--- config.mk ---
export PLATFORM = ihp-sg13g2
export DESIGN_NAME = bsg_clk_div_ctrl
export DESIGN_NICKNAME = d
export VERILOG_FILES = /design/src/rtl/bsg_clk_div_ctrl_pkg.sv /design/src/rtl/bsg_clk_div_ctrl_ctr.sv /design/src/rtl/bsg_clk_div_ctrl.sv
export SDC_FILE = /design/constraint.sdc
export NUM_CORES = 1
export LEC_CHECK = 0
export BUFFER_PORTS_ARGS = -buffer_cell sg13g2_buf_2
export CAP_MARGIN = 40
export CORE_UTILIZATION = 35
export DETAILED_ROUTE_END_ITERATION = 8
export SLEW_MARGIN = 20
export SYNTH_ARGS = -nofsm -noshare
export SYNTH_HDL_FRONTEND = slang
export SYNTH_HIERARCHICAL = 1
export SYNTH_SLANG_ARGS = --single-unit
--- constraint.sdc ---
create_clock -name clk_i -period 1.9 [get_ports clk_i]
set_input_delay 0.285 -clock clk_i [delete_from_list [all_inputs] [get_ports clk_i]]
set_output_delay 0.285 -clock clk_i [all_outputs]
set_load 0.01 [all_outputs]
--- src/rtl/bsg_clk_div_ctrl_pkg.sv ---
// Shared types for the bsg_clk_div_ctrl divider: the configuration-port state encoding.
package bsg_clk_div_ctrl_pkg;

  typedef enum logic {
    RUN  = 1'b0,
    PEND = 1'b1
  } state_e;

endpackage

--- src/rtl/bsg_clk_div_ctrl_ctr.sv ---
// Clearable up-counter that wraps to zero when it reaches a programmable terminal count.
module bsg_clk_div_ctrl_ctr #(
  parameter int ctr_width_p = 8
) (
  input  logic                   clk_i,
  input  logic                   reset_i,
  input  logic                   clear,
  input  logic [ctr_width_p-1:0] limit,
  output logic [ctr_width_p-1:0] cnt,
  output logic                   tc
);

  assign tc = (cnt == limit);

  // Wrapping on tc keeps cnt <= limit, so the width can never overflow.
  always_ff @(posedge clk_i or posedge reset_i) begin
    if (reset_i) begin
      cnt <= '0;
    end else if (clear || tc) begin
      cnt <= '0;
    end else begin
      cnt <= cnt + 1'b1;
    end
  end

endmodule

--- src/rtl/bsg_clk_div_ctrl.sv ---
// Glitch-free programmable clock divider feeding bsg_clkbuf; period = 2*(div+1) clk_i cycles.
// Optional clock gating via en_i when BSG_CLK_DIV_CTRL_GATE_EN is defined.
module bsg_clk_div_ctrl
  import bsg_clk_div_ctrl_pkg::*;
#(
  parameter int ctr_width_p = 8,
  parameter int reset_div_p = 0
) (
  input  logic                   clk_i,
  input  logic                   reset_i,
`ifdef BSG_CLK_DIV_CTRL_GATE_EN
  input  logic                   en_i,
`endif
  input  logic                   v_i,
  input  logic [ctr_width_p-1:0] div_i,
  output logic                   ready_o,
  output logic [ctr_width_p-1:0] div_o,
  output logic                   clk_o,
  output logic                   tick_o
);

  logic [ctr_width_p-1:0] cnt_r;
  logic [ctr_width_p-1:0] div_r;
  logic [ctr_width_p-1:0] pend_r;
  state_e                 state_r;
  logic                   tc;
  logic                   run_en;
  logic                   ctr_clear;
  logic                   toggle;
  logic                   apply;

`ifdef BSG_CLK_DIV_CTRL_GATE_EN
  assign run_en = en_i;
`else
  assign run_en = 1'b1;
`endif

  // While gated, a high phase is allowed to finish; only the low phase is frozen at cnt=0.
  assign ctr_clear = ~run_en & ~clk_o;
  assign toggle    = tc & (clk_o | run_en);

  // New divisor lands on the falling boundary, or at once if the output is already parked low.
  assign apply = (state_r == PEND) & ((tc & clk_o) | ctr_clear);

  bsg_clk_div_ctrl_ctr #(
    .ctr_width_p(ctr_width_p)
  ) ctr (
    .clk_i  (clk_i),
    .reset_i(reset_i),
    .clear  (ctr_clear),
    .limit  (div_r),
    .cnt    (cnt_r),
    .tc     (tc)
  );

  always_ff @(posedge clk_i or posedge reset_i) begin
    if (reset_i) begin
      clk_o   <= 1'b0;
      div_r   <= ctr_width_p'(reset_div_p);
      pend_r  <= '0;
      state_r <= RUN;
    end else begin
      if (toggle) begin
        clk_o <= ~clk_o;
      end
      case (state_r)
        RUN: begin
          if (v_i) begin
            pend_r  <= div_i;
            state_r <= PEND;
          end
        end
        PEND: begin
          if (apply) begin
            div_r   <= pend_r;
            state_r <= RUN;
          end
        end
        default: state_r <= RUN;
      endcase
    end
  end

  assign ready_o = (state_r == RUN);
  assign div_o   = div_r;
  assign tick_o  = (cnt_r == div_r) & ~clk_o & run_en & ~reset_i;

endmodule

==> impl_metrics.csv, run 1 <==
group,metric,value,unit
placed_design,gp_congestion,0.4950,
cts,hold_buffers,0,
setup_path,arrival,1.48,ns
cts,postCtsSetupRepairBufs,0,
logic_synthesis,yosysWarnings,4,
timing,drv_fanout,0,
logic_synthesis,syn_nets,111,
power_and_ir_drop,switching_share,21.37,%
power_and_ir_drop,p_leak,0.2293,µW
logic_synthesis,synth.largest_area_cell,"dfrbpq_1",
power_and_ir_drop,seqPwrFrac,66.7,%
global_routing,grt_first_pass_wirelength,5227,µm
drt,viasPerCell,5.594,
logic_synthesis,ys_seq_area_share,57.73,%
cts,cts.sinks,26,
setup_path,critPathSlowestCell,"dfrbpq_1",
logic_synthesis,netlist_top_cells_area,"dfrbpq_1, mux2_1, xnor2_1",
drt,drtAntennaViolNets,0,
setup_path,path_class,"register to register",
hold_path,min_path_type,"input pin to register",
timing,rsz0062_at_grt,"false",
logic_synthesis,synth.distinct_cells,17,
timing,fin_setup_tns,0,ns
setup_path,required,1.98,ns
cts,clk_latency,0.19,ns
logic_synthesis,synth.avg_cell_area,22.06,µm²
power_and_ir_drop,p_int,1319,µW
power_and_ir_drop,power_frac_comb,20.9,%
cts,h-tree-depth,2,
die,start_util,37.07,%
timing,setup_viol,0,
power_and_ir_drop,finalPower,1677,µW
global_routing,antenna_found_initial,0,
global_routing,grt_max_degree,9,
placed_design,portBuffers,21,
power_and_ir_drop,clock_power_share,12.4,%
drt,num_vias,716,
setup_path,path_max_fanout,6,
setup_path,path_cells,"xnor2_1, nand4_1, nor2_1, nand3_1, buf_1, mux2_1",
layout,syn2layout_area_growth,11.68,%
setup_path,slowest_delay,0.27,ns
cts,clockRootBuffer,"buf_4",
cts,cts_tree,"done",
logic_synthesis,ys_ff_latch,26,
timing,max_slew_margin,83.42,%
job,maxCapViolations,0,
die,die_area,13090,µm²
timing,tightest_slew,0.4158,ns
power_and_ir_drop,ir_drop,3513,µV
logic_synthesis,syn-cell-area,2206,µm²
timing,fin_crit_sh,73.86,%
placed_design,placed_area,2380,µm²
layout,fin_area,2464,µm²
drt,drtIter0Drc,29,
power_and_ir_drop,switching_power,358.4,µW
drt,wl,3240,µm
cts,clockBufferDepth,2,
die,num_rows,20,
timing,fin_skew,0.0009651,ns
cts,cts_buffers,5,
logic_synthesis,yosysTopAreaCellShare,57.73,%
global_routing,grt_pass1_vias,812,
global_routing,track_usage,3.841,%
global_routing,grt-ovfl-total,0,
layout,layout.cells.most_common,"dfrbpq_1",
timing,max_freq,712.6,MHz
drt,wl_per_cell,25.31,µm
layout,drive_gt1_share,20.31,%
drt,drc,0,
cts,path_clk_slew,0.05,ns
status,status,"complete, no violations",
layout,final_cell_mix,"dfrbpq_1, buf_2, xnor2_1",
die,nWellTaps,0,
die,core_area,5951,µm²
timing,period_needed,1.403,ns
logic_synthesis,synth_flop_cell,"dfrbpq_1",
timing,maxSlewViolCount,0,
setup_path,end_kind,"register",
logic_synthesis,synthCells,100,
drt,dr.pass1.iters,4,
die,die_h,114.4,µm
setup_path,start_kind,"register",
layout,antenna_cells,0,
die,die_w,114.4,µm
die,ioPinCount,22,
layout,nets,139,
cts,cts-resized-gates,0,
power_and_ir_drop,power.density,680.8,nW/µm²
timing,hold_viol,0,
## metrics by stage
stage / hold slack (ns) / instances / worst slack, ns / util (%)
final: 0.2811 / 128 / 0.4967 / 41.40
after global routing: 0.2684 / 128 / 0.3598 / 41.40
after CTS: 0.2755 / 128 / 0.5129 / 41.40
after detailed placement: 0.3121 / 121 / 0.5417 / 40.00
after global placement: 0.3041 / 121 / 0.5566 / 40.00
after floorplan: 0.2986 / 100 / 0.8596 / -
## state kept, by name, summed over array words and instances, names as in the netlist
register and flops:
pend_r 8, clk_o 1, ctr/cnt 8, div_o 8, state_r 1
## power by group through the flow
stage	clock (µW)	sequential, µW	combinational, µW
2_1_floorplan	0	1110	232
3_3_place_gp	0	1130	345
3_5_place_dp	0	1130	354
4_1_cts	216	1120	356
5_1_grt	234	1140	390
6_report	209	1120	351
## layer usage
metal   global-route usage [%]  wire length (µm)  up-vias
Metal5                       0                 0        -
Metal2                   9.098              1643      300
Metal1                       -                 -      410
Metal3                   6.409              1524        6
Metal4                  0.1842                72        0
## cell families after synthesis
family          count (synthesis)  share of synthesized area, %
buf+inv                         8                         2.961
flops                          26                         57.73
xor+xnor                       24                         15.79
other cells                     1                        0.3289
simple gates                   23                         9.211
compound gates                  2                        0.8224
mux                            16                         13.16
## critical path, delay by kind of cell, from the launching register on
kind / cells / cell delay [ns]
flip-flops: 1 / 0.27
buffers and inverters: 1 / 0.19
multiplexers: 1 / 0.16
AND/OR/NAND/NOR: 3 / 0.52
XOR/XNOR: 1 / 0.14
## synthesized netlist by cell type (all sizes together) (2+ instances only)
master   n
nor2     9
xor2     7
o21ai    2
xnor2   17
mux2    16
nand4    4
dfrbpq  26
nand3    4
inv      5
buf      3
nand2    2
## final cells by class
cell class / instances / area, µm²
Clock inverter: 2 / 10.89
Tie cell: 1 / 7.258
Multi-Input combinational cell: 65 / 860.0
Fill cell: 364 / 3487
Timing Repair Buffer: 24 / 212.3
Sequential cell: 26 / 1274
Inverter: 5 / 27.22
Clock buffer: 5 / 72.58
## final timing paths
check	startpoint	to	slack, ns	cells after the start
worst max-delay path	ctr/cnt[4]	div_o[2]	0.50	6
max in group asynchronous	reset_i	pend_r[1]	1.17	3
worst max register to register	ctr/cnt[4]	div_o[2]	0.50	6
min in group asynchronous	reset_i	div_o[2]	0.45	2
worst min register to register	pend_r[7]	pend_r[7]	0.32	1
worst min-delay path	div_i[5]	pend_r[5]	0.28	2
Power figures use the tool's default switching activity.
==> run 2, diff against run 1 <==
==> constraint.sdc (replaced) <==
create_clock -name clk_i -period 1.35 [get_ports clk_i]
set_input_delay 0.2025 -clock clk_i [delete_from_list [all_inputs] [get_ports clk_i]]
set_output_delay 0.2025 -clock clk_i [all_outputs]
set_load 0.01 [all_outputs]
==> impl_metrics.csv, run 2 (synthesis gave the netlist of run 1 again) <==
group,metric,value,unit
power_and_ir_drop,ir_drop,6742,µV
drt,wl,3250,µm
setup_path,required,1.42,ns
die,num_rows,20,
cts,cts.sinks,26,
job,maxCapViolations,0,
global_routing,grt_first_pass_wirelength,5421,µm
drt,routed-wl-metal4,15,µm
timing,fin_skew,0.002554,ns
timing,fin_crit_sh,91.02,%
setup_path,path_max_fanout,6,
timing,period_needed,1.229,ns
cts,h-tree-depth,2,
hold_path,hold_path_startpoint,"div_i[2]",
power_and_ir_drop,power.density,939.4,nW/µm²
timing,maxSlewViolCount,0,
placed_design,pre_cts_ws,0.1313,ns
global_routing,grt_max_degree,9,
drt,dr.pass1.iters,4,
layout,fillerInstances,370,
cts,cts_buffers,5,
timing,layout_setup_ws,0.1213,ns
placed_design,gp_congestion,0.4946,
timing,fin_setup_tns,0,ns
timing,max_freq,813.9,MHz
placed_design,hpwlAfterDp,2711,µm
cts,clk_latency,0.19,ns
layout,final_cell_mix,"dfrbpq_1, buf_2, xnor2_1",
global_routing,grt-ovfl-total,0,
timing,setup_viol,0,
die,die_w,114.4,µm
timing,rsz0062_at_grt,"false",
global_routing,grt_pass1_vias,813,
cts,clockRootBuffer,"buf_4",
timing,tightest_slew,0.2049,ns
drt,viasPerCell,5.341,
layout,drive_gt1_share,20.74,%
timing,fin_hold_ws,0.1991,ns
placed_design,portBuffers,21,
drt,num_vias,721,
cts,path_clk_slew,0.05,ns
timing,hold_viol,0,
layout,multiInputGateArea,870.9,µm²
hold_path,hold_path_depth,2,
layout,nets,146,
setup_path,reg2reg_slack,0.12,ns
timing,max_slew_margin,91.83,%
drt,drc,0,
drt,wl_per_cell,24.07,µm
status,status,"complete, no violations",
layout,instances_no_fill,135,
global_routing,antenna_found_initial,0,
die,die_area,13090,µm²
power_and_ir_drop,p_leak,0.2239,µW
power_and_ir_drop,finalPower,2374,µW
timing,drv_fanout,0,
die,start_util,37.07,%
setup_path,r2r_start,"ctr/cnt[6]",
setup_path,arrival,1.30,ns
drt,drtAntennaViolNets,0,
setup_path,r2r-end,"div_o[5]",
cts,postCtsSetupRepairBufs,0,
die,core_area,5951,µm²
cts,cts_tree,"done",
die,die_h,114.4,µm
global_routing,track_usage,3.913,%
layout,layout.cells.most_common,"dfrbpq_1",
drt,routedLengthmetal2,1643,µm
setup_path,path_class,"register to register",
hold_path,min_path_type,"input pin to register",
setup_path,reg2reg_depth,6,
setup_path,start_kind,"register",
cts,clockBufferDepth,2,
cts,cts-resized-gates,0,
layout,final-seq-area,1274,µm²
layout,antenna_cells,0,
die,ioPinCount,22,
cts,hold_buffers,0,
drt,drtIter0Drc,36,
drt,dr_wl_metal3,1590,µm
setup_path,end_kind,"register",
hold_path,worstHoldEndpoint,"pend_r[2]",
placed_design,numPlacedInstances,128,
die,nWellTaps,0,
layout,syn2layout_area_growth,14.56,%
run 2: routing by layer:
layer,GRT usage (%),part of all wire (%)
Metal2,9.024,51
Metal3,6.861,49
Metal4,0,0.46
Metal5,0,0
run 2: worst max path at each step:
stage / start / end / slack, ns / depth (start not counted)
detailed placement: ctr/cnt[1] / div_o[5] / 0.13 / 6
global placement: ctr/cnt[1] / div_o[0] / 0.13 / 6
floorplan: ctr/cnt[5] / div_o[2] / 0.31 / 6
CTS: ctr/cnt[0] / tick_o / 0.05 / 5
finish: ctr/cnt[6] / div_o[5] / 0.12 / 6
global route: ctr/cnt[4] / tick_o / 0.006 / 5
run 2: per-stage QoR:
step | instance area (µm²) | utilization, %
after floorplan | 2206 | -
after global placement | 2431 | 40.85
after detailed placement | 2431 | 40.85
after CTS | 2515 | 42.26
after global routing | 2527 | 42.47
final | 2527 | 42.47
run 2: power breakdown:
| part | switching, µW | internal, µW | total, µW |
|---|---|---|---|
| clock network | 151 | 141 | 292 |
| registers | 156 | 1410 | 1560 |
| logic | 204 | 315 | 519 |
run 2: worst max-delay path, stage by stage, from the launching register on:
cell	delay, ns
dfrbpq_1	0.25
xnor2_1	0.12
nand4_1	0.16
nor2_1	0.14
nand3_1	0.12
buf_1	0.16
mux2_1	0.16
run 2: layout make-up:
class	instances	share of cell area, %
clock inverter	2	0.4307
sequential	26	50.39
tie	1	0.2871
clock buffer	5	2.871
timing repair buffer	31	10.48
inverter	5	1.077
multi-input combinational	65	34.46
